File: src/rtl/sig_deb_pkg.sv
// Shared defaults and sizing helper for the sig_debounce input conditioner.
`timescale 1ns/1ps
package sig_deb_pkg;

  localparam int DEB_CYCLES_DEF  = 16;
  localparam int SYNC_STAGES_DEF = 2;

  // Counter width able to hold the values 0..n.
  function automatic int cnt_w(input int n);
    return $clog2(n + 1);
  endfunction

endpackage

File: src/rtl/sync_ff.sv
// Multi-flop synchroniser bringing one asynchronous bit into the clk domain.
`timescale 1ns/1ps
module sync_ff
  import sig_deb_pkg::*;
#(
  parameter int   SYNC_STAGES = SYNC_STAGES_DEF,
  parameter logic RST_VAL     = 1'b0
) (
  input  logic clk,
  input  logic rst_n,
  input  logic d,
  output logic q
);

  logic [SYNC_STAGES-1:0] stages;

  // NOTE: non-blocking assignments keep every flop sampling the pre-edge value,
  // so the chain shifts by exactly one stage per clock.
  always_ff @(posedge clk or negedge rst_n) begin
    if (!rst_n) begin
      stages <= {SYNC_STAGES{RST_VAL}};
    end else begin
      stages <= {stages[SYNC_STAGES-2:0], d};
    end
  end

  assign q = stages[SYNC_STAGES-1];

endmodule

File: src/rtl/sig_debounce.sv
// Debouncer: synchronise a bouncy input, accept a new level only after it has
// differed from the current output for DEB_CYCLES consecutive clocks.
`timescale 1ns/1ps
module sig_debounce
  import sig_deb_pkg::*;
#(
  parameter int   SYNC_STAGES = SYNC_STAGES_DEF,
  parameter int   DEB_CYCLES  = DEB_CYCLES_DEF,
  parameter logic RST_VAL     = 1'b0
) (
  input  logic clk,
  input  logic rst_n,
  input  logic sig_i,
  output logic sig_o,
  output logic rise_o,
  output logic fall_o
);

  localparam int            CW       = cnt_w(DEB_CYCLES);
  localparam logic [CW-1:0] CNT_LAST = CW'(DEB_CYCLES - 1);

  logic          s;
  logic [CW-1:0] cnt;

  sync_ff #(
    .SYNC_STAGES (SYNC_STAGES),
    .RST_VAL     (RST_VAL)
  ) u_sync (
    .clk   (clk),
    .rst_n (rst_n),
    .d     (sig_i),
    .q     (s)
  );

  // Mismatch is measured against the accepted level, so any bounce back to
  // sig_o restarts qualification from zero.
  always_ff @(posedge clk or negedge rst_n) begin
    if (!rst_n) begin
      sig_o  <= RST_VAL;
      cnt    <= '0;
      rise_o <= 1'b0;
      fall_o <= 1'b0;
    end else begin
      rise_o <= 1'b0;
      fall_o <= 1'b0;
      if (s == sig_o) begin
        cnt <= '0;
      end else if (cnt == CNT_LAST) begin
        sig_o  <= s;
        cnt    <= '0;
        rise_o <= s;
        fall_o <= ~s;
      end else begin
        cnt <= cnt + CW'(1);
      end
    end
  end

endmodule

File: config.mk
export PLATFORM = asap7
export DESIGN_NAME = sig_debounce
export DESIGN_NICKNAME = d
export VERILOG_FILES = /design/src/rtl/sig_deb_pkg.sv /design/src/rtl/sync_ff.sv /design/src/rtl/sig_debounce.sv
export SDC_FILE = /design/constraint.sdc
export NUM_CORES = 1
export LEC_CHECK = 0
export ABC_AREA = 1
export BUFFER_PORTS_ARGS = -buffer_cell BUFx4_ASAP7_75t_R
export CORE_AREA = 2 2 6.1 6.3
export CORNER = TC
export CTS_CLUSTER_SIZE = 40
export DETAILED_ROUTE_END_ITERATION = 6
export DIE_AREA = 0 0 8.1 8.3
export PLACE_DENSITY = 0.69
export SLEW_MARGIN = 5
export SYNTH_ARGS = -nofsm -noshare
export SYNTH_HDL_FRONTEND = slang
export SYNTH_SLANG_ARGS = --single-unit
File: constraint.sdc
# times in ps, capacitances in fF
create_clock -name clk -period 205 [get_ports clk]
set_clock_uncertainty 10 [all_clocks]
set_input_delay 41 -clock clk [delete_from_list [all_inputs] [get_ports clk]]
set_output_delay 41 -clock clk [all_outputs]
set_load 1 [all_outputs]
=== Word level (Yosys, flattened, before mapping) ===
Cells that the tools add are included.

* Flip-flop bits (word level): 10
* Input bits: 3

* Reduce and logical (&&, ||, !) cells: 1
* Equal/unequal tests: 2
* Mux-type cells: 6
* $add $sub $neg: 1
* Bitwise operators: 2

{| class="wikitable"
|+ Operators by type and width
! operator !! count
|-
| $mux W5 || 2
|-
| $add A5 B1 Y5 const B || 1
|-
| $eq A5 B4 Y1 const B || 1
|-
| $mux W1 || 4
|-
| $not A1 Y1 || 2
|-
| $reduce_and A2 Y1 || 1
|-
| $eq A1 B1 Y1 || 1
|}

=== Longest topological paths before layout ===
Gate-level depths: netlist of run 1.

* Depth after elaboration: 3
* Mapped depth: 5

=== Hierarchy ===
Synthesis of run 1 repeated with hierarchy kept, for this count alone.

* Cells, all modules: 44
* Area, all modules: 6.853 um^2

{| class="wikitable"
|+ By module, submodules not included
! module !! sequential area each (um^2) !! instances !! cells each !! area an instance (um^2)
|-
| sig_debounce || 3.033 || 1 || 39 || 5.905
|-
| sync_ff || 0.758 || 1 || 5 || 0.948
|}

=== Least setup slack after synthesis of run 1 ===
OpenSTA, ideal clock, no wires.

* Path kind: reg2reg
* From: reg cnt[0]
* To: reg cnt[3]
* Slack: 23.0 ps
* Data required time: 172.7 ps
* Clock period less this slack: 182.0 ps
* Stages on the path, launching flop included: 5
* Arrival: 149.7 ps
* Buffers on the path: 0
* Cell sequence: DFFASRHQNx1 NOR2x2 INVx2 OR3x1 AOI21x1

* Cells in the longest elaborated chain, start to end: 3

{| class="wikitable"
|+ RTL lines
! item !! line !! text
|-
| start: declaration || sig_debounce.sv:23 || <nowiki>logic [CW-1:0] cnt;</nowiki>
|-
| start signal: assignment || sig_debounce.sv:54 || <nowiki>cnt <= cnt + CW'(1);</nowiki>
|-
| $add A5 B1 Y5 or $eq A5 B4 Y1 (tied branches) || sig_debounce.sv:54, sig_debounce.sv:48 ||
|-
| $mux W5 * || sig_debounce.sv:48 || <nowiki>end else if (cnt == CNT_LAST) begin</nowiki>
|-
| $mux W5 * || sig_debounce.sv:46 || <nowiki>if (s == sig_o) begin</nowiki>
|}

Mark *: on every way between the ends. The rest lies on a longest branch, timed or not.
A chain may end at the register's enable or synchronous reset.

=== Worst setup path in the final report of run 1 ===
* From: reg sig_o
* To: out sig_o

{| class="wikitable"
|+ RTL lines
! item !! line !! text
|-
| start: declaration || sig_debounce.sv:14 || <nowiki>output logic sig_o,</nowiki>
|-
| start signal: assignment || sig_debounce.sv:49 || <nowiki>sig_o <= s;</nowiki>
|}

No word-level cell between the ends.

==> results.json, run 1 <==
{
  "outcome": "complete, no violations",
  "path_buf_inv": 2,
  "worstPathMaxFanout": 2,
  "maxCapViolCount": 0,
  "antennaDiodeCount": 0,
  "post-route-period-util": 0.950,
  "grt_first_pass_wirelength_um": 157,
  "die-area_um2": 67.2,
  "power.leakage_nw": 6.47,
  "yosysWarnings": 1,
  "routabilityCongestion": 0.480,
  "portBuffers": 5,
  "fmax_ghz": 5.13,
  "ys_seq_area_frac": 0.566,
  "crit_chain": "INVx2 > BUFx4",
  "min_period_ps": 195,
  "antenna_left": 0,
  "cts_max_level": 1,
  "fin_tns_setup_ps": 0,
  "critPathKind": "flip-flop to primary output",
  "grtUsageTotal": 0.0191,
  "wl_per_cell_um": 0.947,
  "syn_area_um2": 6.69,
  "max_slew.worst_pin.slew_ps": 47.8,
  "synth_top_area_cell": "DFFASRHQNx1",
  "crit_path_max_incr_delay_ps": 67,
  "clock-sinks": 10,
  "hold_viol": 0,
  "vias": 376,
  "start_kind": "flip-flop",
  "rsz0062_at_grt": "false",
  "synth_top_area_share": 0.566,
  "hold_slack_ps": 3.84,
  "slew_violations": 0,
  "netlist_top_cells_area": "DFFASRHQNx1, NAND2x2, NOR2x2, AND3x1, NAND2x1",
  "peakVddDrop_mv": 3.11,
  "synth.avg_cell_area_um2": 0.163,
  "clockBufferDepth": 2,
  "setup_ws_ps": 10.2,
  "required_ps": 154,
  "synthToLayoutAreaGrowth_pct": 39.9,
  "seqCellArea_um2": 3.79,
  "hpwlAfterDp_um": 73.7,
  "vias_per_cell": 3.96,
  "path_delay_family": "flip-flops",
  "endpoint_kind": "primary output",
  "grt_pass1_vias": 372,
  "ys_ff_latch": 10,
  "cts_tree": "done",
  "clock_latency_ps": 39,
  "final_cell_area_um2": 9.36,
  "worstPathArrival_ps": 144,
  "path_clk_slew_ps": 20,
  "dp_slack_ps": 17.8,
  "fillCellCount": 84,
  "synth_common_cells": "DFFASRHQNx1, INVx1, INVx2",
  "layout-drive-gt1-share": 0.431,
  "slew_headroom": 0.851,
  "io_pins": 6,
  "chipWidth_um": 8.10,
  "yosys.cell_count.top_type": "DFFASRHQNx1",
  "synthFlopType": "DFFASRHQNx1",
  "grt_max_degree": 11,
  "cts-root-buf": "BUFx2",
  "fp.coreArea_um2": 16.2,
  "synth_cell_types": 16,
  "finalNonFillerCells": 95,
  "nets": 69,
  "setup_viol": 0,
  "placed_cells": 87,
  "first_pass_iters": 2,
  "drt_wl_total_um": 90,
  "synthArstFlopShare": 1.00,
  "min_path_type": "input port to async pin",
  "grt_overflow": 0,
  "drt_iter0_drc": 7,
  "die_h_um": 8.30,
  "synthCells": 41,
  "drcViolationCount": 0,
  "multi_input_area_um2": 2.41,
  "rows": 15,
  "cpMaxStageDelayCell": "DFFASRHQNx1",
  "cts_inserted_buffers": 3,
  "start_util": 0.413,
  "cellPowerDensity_nw_per_um2": 10800,
  "placed_cell_area_um2": 8.65
}
## layout by cell type (no fill, tap or decap), drive strengths merged
cell type  instances
AOI21              1
DFFASRHQN         10
OR3                2
INV                9
NOR2               4
BUF               15
XOR2               1
NAND3              1
AND2               1
NAND2              6
TIEHI             10
AND3               4
OAI21              1
## per-layer routing
metal  GRT usage  wire, um  vias up
M2        0.0376        35      206
M1             -         -      159
M7             0         0        -
M5        0.0156         4        0
M4        0.0108         6        3
M6             0         0        0
M3        0.0316        43        8
## path summary, 6_finish.rpt
| kind | startpoint | end | slack [ps] | cells past startpoint |
|---|---|---|---|---|
| min reg2reg | u_sync.stages[0] | u_sync.stages[1] | 37 | 1 |
| min | rst_n | cnt[2] | 4 | 2 |
| max in group asynchronous | rst_n | cnt[1] | 166 | 2 |
| max reg2reg | sig_o | sig_o | 13 | 5 |
| max | sig_o | sig_o | 10 | 2 |
| min in group clk | sig_i | u_sync.stages[0] | 15 | 2 |
## power breakdown
part / internal, W / switching [W] / total, W
Clock: 0.0000312 / 0.0000196 / 0.0000507
Sequential: 0.0000383 / 0.00000194 / 0.0000403
Combinational: 0.00000439 / 0.00000583 / 0.0000102
## kinds of logic after synthesis
| kind of cell | after synthesis | share of synthesized area |
|---|---|---|
| buf+inv | 9 | 0.0675 |
| xor+xnor | 1 | 0.0240 |
| flops | 10 | 0.566 |
| compound gates | 2 | 0.0349 |
| simple gates | 18 | 0.301 |
| other cells | 1 | 0.00654 |
## through the flow
step	utilization	power, W
final	0.578	0.000101
after global routing	0.578	0.000106
after floorplan	-	0.0000473
after global placement	0.534	0.0000508
after detailed placement	0.534	0.0000509
after CTS	0.578	0.000103
## flip-flops by register name, summed over array words and instances (netlist names)
signal / flops
fall_o: 1
u_sync.stages: 2
cnt: 5
rise_o: 1
sig_o: 1
## final cells by class
class	count	area share
clock buffers	4	0.0421
repair buffers	11	0.107
tie cells	10	0.0467
multi-input cells	21	0.257
flip-flops and latches	10	0.405
well taps	30	0.0935
inverters	9	0.0483
## repair_timing
action                     in CTS  in global routing
setup buffers                   2                  0
setup endpoints to repair       1                  0
hold buffers                    2                  0
resized for setup               0                  0
hold endpoints to repair       11                  0
(Power assumes the default switching activity.)
==> run 2: changes to the inputs <==
--- a/config.mk
+++ b/config.mk
@@ -12,7 +12,7 @@
 export CTS_CLUSTER_SIZE = 40
 export DETAILED_ROUTE_END_ITERATION = 6
 export DIE_AREA = 0 0 8.1 8.3
-export PLACE_DENSITY = 0.69
+export PLACE_DENSITY = 0.67
 export SLEW_MARGIN = 5
 export SYNTH_ARGS = -nofsm -noshare
 export SYNTH_HDL_FRONTEND = slang
==> run 2 against run 1 <==
  * Setup slack lost 1.6 ps
  * Global-route usage grew 0.21 points
  * Count of clock-buffer cells in the layout is the same
  * Largest cell class unchanged
  * Routed wire length grew 4.4%
  * Combinational power is essentially flat
  * Design area is the same
  * Register-to-register slack is essentially flat
  * Clock power grew 0.8%
  * Highest routed layer unchanged
  * Critical endpoint unchanged
  * Hold slack lost 0.34 ps
==> results.json, run 2 (synthesized netlist as in run 1, its figures left out) <==
{
  "outcome": "complete, no violations",
  "start_kind": "flip-flop",
  "cts_inserted_buffers": 3,
  "intPower_w": 0.0000739,
  "fillCellCount": 95,
  "slew_violations": 0,
  "path_buf_inv": 2,
  "portBuffers": 5,
  "combPwrFrac": 0.101,
  "first_pass_iters": 2,
  "dp_slack_ps": 18.0,
  "wl_per_cell_um": 0.989,
  "cts_resized": 0,
  "rows": 15,
  "rr_startpoint": "sig_o",
  "drt_iter0_drc": 29,
  "routed.top_layer": "M5",
  "fmax_ghz": 5.09,
  "clock-sinks": 10,
  "drcViolationCount": 0,
  "crit_path_max_incr_delay_ps": 68,
  "power.leakage_nw": 6.47,
  "nets": 69,
  "cpMaxStageDelayCell": "DFFASRHQNx1",
  "endpoint_kind": "primary output",
  "cts_tree": "done",
  "setup_viol": 0,
  "worstPathMaxFanout": 2,
  "path_delay_family": "flip-flops",
  "critPathKind": "flip-flop to primary output",
  "worstPathArrival_ps": 145,
  "maxCapViolCount": 0,
  "routabilityCongestion": 0.484,
  "grt_pass1_vias": 423,
  "placed_cell_area_um2": 8.65,
  "hpwlAfterDp_um": 76.2,
  "setup_ws_ps": 8.54,
  "peakVddDrop_mv": 2.88,
  "clkPwrFrac": 0.503,
  "synthToLayoutAreaGrowth_pct": 39.9,
  "min_path_type": "input port to async pin",
  "p_switching_w": 0.0000278,
  "hold_viol": 0,
  "grt_first_pass_wirelength_um": 177,
  "die_h_um": 8.30,
  "start_util": 0.413,
  "rsz0062_at_grt": "false",
  "slew_headroom": 0.851,
  "ff2ff_setup_slack_ps": 12,
  "fin_tns_setup_ps": 0,
  "layout-drive-gt1-share": 0.431,
  "die-area_um2": 67.2,
  "required_ps": 154,
  "wl_m4_um": 8,
  "grtUsageTotal": 0.0212,
  "crit_chain": "INVx2 > BUFx4",
  "grt_max_degree": 11,
  "io_pins": 6,
  "vias_per_cell": 4.14,
  "chipWidth_um": 8.10,
  "path_clk_slew_ps": 20,
  "min_period_ps": 196,
  "p_seq_frac": 0.396,
  "cellPowerDensity_nw_per_um2": 10900,
  "reg2reg_depth": 5,
  "r2r_end": "sig_o",
  "largest_reg_flops": 5,
  "cts-root-buf": "BUFx2",
  "regMostFlops": "cnt",
  "grt_overflow": 0,
  "max_slew.worst_pin.slew_ps": 47.6,
  "cts_max_level": 1,
  "clock_latency_ps": 39,
  "drt_wl_total_um": 94,
  "antennaDiodeCount": 0,
  "antenna_left": 0,
  "switching_share": 0.273,
  "clockBufferDepth": 2,
  "final_cell_mix": "DFFASRHQNx1, TIEHIx1, INVx1, BUFx2, BUFx4",
  "wl_m2_um": 37,
  "post-route-period-util": 0.958,
  "final_cell_area_um2": 9.36,
  "wl_m3_um": 43,
  "reg_top3": "cnt (5), u_sync.stages (2)",
  "vias": 393,
  "fp.coreArea_um2": 16.2
}
## run 2: routing by layer
metal / global-route usage / up-vias
M2: 0.0397 / 219
M6: 0 / 0
M5: 0.0156 / 0
M3: 0.0371 / 9
M4: 0.0132 / 6
M1: - / 159
M7: 0 / -
## run 2: worst max path at each step
stage | start | cells after the start | slack (ps) | endpoint
floorplan | cnt[0] | 4 | 23 | cnt[3]
global placement | cnt[1] | 4 | 20 | cnt[3]
detailed placement | cnt[1] | 4 | 18 | cnt[3]
CTS | sig_o | 2 | 7 | sig_o
global route | sig_o | 2 | 3 | sig_o
finish | sig_o | 2 | 9 | sig_o
## run 2: area by class of cell
class,count,area (um^2),share of cell area
Clock buffer,4,0.394,0.0421
Inverter,9,0.452,0.0483
Multi-Input combinational cell,21,2.41,0.257
Sequential cell,10,3.79,0.405
Tap cell,30,0.875,0.0935
Tie cell,10,0.437,0.0467
Timing Repair Buffer,11,1.01,0.107
## run 2: per-stage QoR
step	utilization	hold slack, ps	total power, W	std cells
6_report	0.578	3.50	0.000102	95
5_1_grt	0.578	2.28	0.000106	95
4_1_cts	0.578	3.33	0.000103	95
3_5_place_dp	0.534	34.5	0.0000510	87
3_3_place_gp	0.534	34.3	0.0000508	87
2_1_floorplan	-	9.84	0.0000473	50
## run 2: power by group through the flow
stage,combinational (W),sequential [W],clock [W]
6_report,0.0000103,0.0000403,0.0000511
3_5_place_dp,0.00000961,0.0000414,0
3_3_place_gp,0.00000951,0.0000413,0
2_1_floorplan,0.00000573,0.0000416,0
4_1_cts,0.0000103,0.0000403,0.0000519
5_1_grt,0.0000109,0.0000404,0.0000542
## run 2: what timing repair did
| action | in CTS | in global routing |
|---|---|---|
| setup endpoints to repair | 1 | 0 |
| hold buffers | 2 | 0 |
| setup buffers | 2 | 0 |
| endpoints found under the hold margin | 11 | 0 |
==> run 3: changes to the inputs <==
--- a/config.mk
+++ b/config.mk
@@ -6,12 +6,14 @@
 export NUM_CORES = 1
 export LEC_CHECK = 0
 export ABC_AREA = 1
+export ABC_CLOCK_PERIOD_IN_PS = 205
 export BUFFER_PORTS_ARGS = -buffer_cell BUFx4_ASAP7_75t_R
 export CORE_AREA = 2 2 6.1 6.3
 export CORNER = TC
 export CTS_CLUSTER_SIZE = 40
 export DETAILED_ROUTE_END_ITERATION = 6
 export DIE_AREA = 0 0 8.1 8.3
+export HOLD_SLACK_MARGIN = 12.0
 export PLACE_DENSITY = 0.67
 export SLEW_MARGIN = 5
 export SYNTH_ARGS = -nofsm -noshare
==> run 3 against run 2 <==
  * Sequential share of layout area shrank 0.31 points
  * Clock power is essentially flat
  * Sequential power is essentially flat
  * Via count grew 0.25%
  * Die area is the same
  * Fmax is essentially flat
  * Critical path type unchanged
==> results.json, run 3 (synthesized netlist as in run 1, its figures left out) <==
{
  "vias_per_cell": 4.10,
  "grt_first_pass_wirelength_um": 184,
  "min_path_type": "input port to flip-flop",
  "grtUsageTotal": 0.0222,
  "crit_end": "sig_o",
  "cts_inserted_buffers": 3,
  "start_util": 0.413,
  "endpoint_kind": "primary output",
  "crit_chain": "INVx2 > BUFx4",
  "clock-sinks": 10,
  "required_ps": 154,
  "reg2reg_depth": 5,
  "hpwlAfterDp_um": 76.2,
  "slew_violations": 0,
  "rsz0062_at_grt": "false",
  "crit_path_max_incr_delay_ps": 68,
  "total_power_w": 0.000102,
  "first_pass_iters": 2,
  "final_cell_area_um2": 9.43,
  "vias": 394,
  "setup_viol": 0,
  "synthToLayoutAreaGrowth_pct": 41.0,
  "die_h_um": 8.30,
  "peakVddDrop_mv": 2.88,
  "hold_viol": 0,
  "layout-drive-gt1-share": 0.439,
  "ff2ff_setup_slack_ps": 11,
  "rows": 15,
  "fin_tns_setup_ps": 0,
  "drt_iter0_drc": 20,
  "min_period_ps": 197,
  "regMostFlops": "cnt",
  "cellPowerDensity_nw_per_um2": 10800,
  "worstPathMaxFanout": 2,
  "nets": 70,
  "cts_tree": "done",
  "grt_overflow": 0,
  "routabilityCongestion": 0.484,
  "drcViolationCount": 0,
  "whs_path_depth": 2,
  "portBuffers": 5,
  "cts_max_level": 1,
  "outcome": "complete, no violations",
  "post-route-period-util": 0.959,
  "cpMaxStageDelayCell": "DFFASRHQNx1",
  "slew_headroom": 0.851,
  "final_cell_mix": "DFFASRHQNx1, TIEHIx1, BUFx2",
  "start_kind": "flip-flop",
  "path_clk_slew_ps": 20,
  "largest_reg_flops": 5,
  "startpoint": "sig_o",
  "maxCapViolCount": 0,
  "rr_startpoint": "sig_o",
  "fp.coreArea_um2": 16.2,
  "die-area_um2": 67.2,
  "reg_top3": "cnt (5), u_sync.stages (2)",
  "max_slew.worst_pin.slew_ps": 47.5,
  "wl_per_cell_um": 1.05,
  "grt_max_degree": 11,
  "clock_latency_ps": 39,
  "worstPathArrival_ps": 146,
  "grt_pass1_vias": 431,
  "critPathKind": "flip-flop to primary output",
  "antenna_left": 0,
  "fmax_ghz": 5.09,
  "clockBufferDepth": 2,
  "placed_cell_area_um2": 8.65,
  "power.leakage_nw": 6.54,
  "chipWidth_um": 8.10,
  "r2r_end": "sig_o",
  "io_pins": 6,
  "drt_wl_total_um": 101,
  "cts-root-buf": "BUFx2",
  "antennaDiodeCount": 0
}
run 3: changes by cell type in the layout (fill, tap and decap cells not counted):
cell,delta
BUFx2,+1
run 3: worst min-delay path by stage:
stage | from | end | slack [ps]
4_1_cts | sig_i | u_sync.stages[0] | 14
3_5_place_dp | rst_n | cnt[2] | 34
6_report | sig_i | u_sync.stages[0] | 15
5_1_grt | sig_i | u_sync.stages[0] | 13
2_1_floorplan | rst_n | cnt[0] | 10
3_3_place_gp | rst_n | cnt[2] | 34
run 3: area by class of cell:
| class | count | area [um^2] |
|---|---|---|
| tie cells | 10 | 0.437 |
| multi-input cells | 21 | 2.41 |
| fillers | 93 | 6.75 |
| inverters | 9 | 0.452 |
| flip-flops and latches | 10 | 3.79 |
| repair buffers | 12 | 1.08 |
| clock buffers | 4 | 0.394 |
| well taps | 30 | 0.875 |
run 3: per-stage QoR:
stage	setup slack, ps	util	instances	hold slack (ps)
detailed placement	18.0	0.534	87	34.5
global route	2.97	0.583	96	12.7
floorplan	23.0	-	50	9.84
finish	8.43	0.583	96	14.8
global placement	19.8	0.534	87	34.3
CTS	7.17	0.583	96	13.8
run 3: per-layer routing:
| layer | up-vias | wire, um | global-route usage |
|---|---|---|---|
| M7 | - | 0 | 0 |
| M6 | 0 | 0 | 0 |
| M5 | 0 | 6 | 0.0156 |
| M4 | 6 | 8 | 0.0132 |
| M3 | 11 | 47 | 0.0395 |
| M2 | 216 | 38 | 0.0418 |
| M1 | 161 | - | - |
run 3: report_power, final:
part	internal [W]	switching (W)	leakage [nW]	total, W
registers	0.0000383	0.00000196	1.53	0.0000403
clock network	0.0000312	0.0000201	0.443	0.0000513
logic	0.00000463	0.00000604	4.56	0.0000107
total	0.0000741	0.0000281	6.54	0.000102
run 3: critical path, delay by kind of cell (launching register included):
family   cells  cell delay (ps)
flops        1               68
buf+inv      2               38
run 3: what timing repair did:
| action | in CTS | in global routing |
|---|---|---|
| endpoints found under the setup margin | 1 | 0 |
| gates resized for setup | 0 | 0 |
| hold endpoints to repair | 11 | 0 |
| hold buffers | 3 | 0 |
| setup buffers | 2 | 0 |
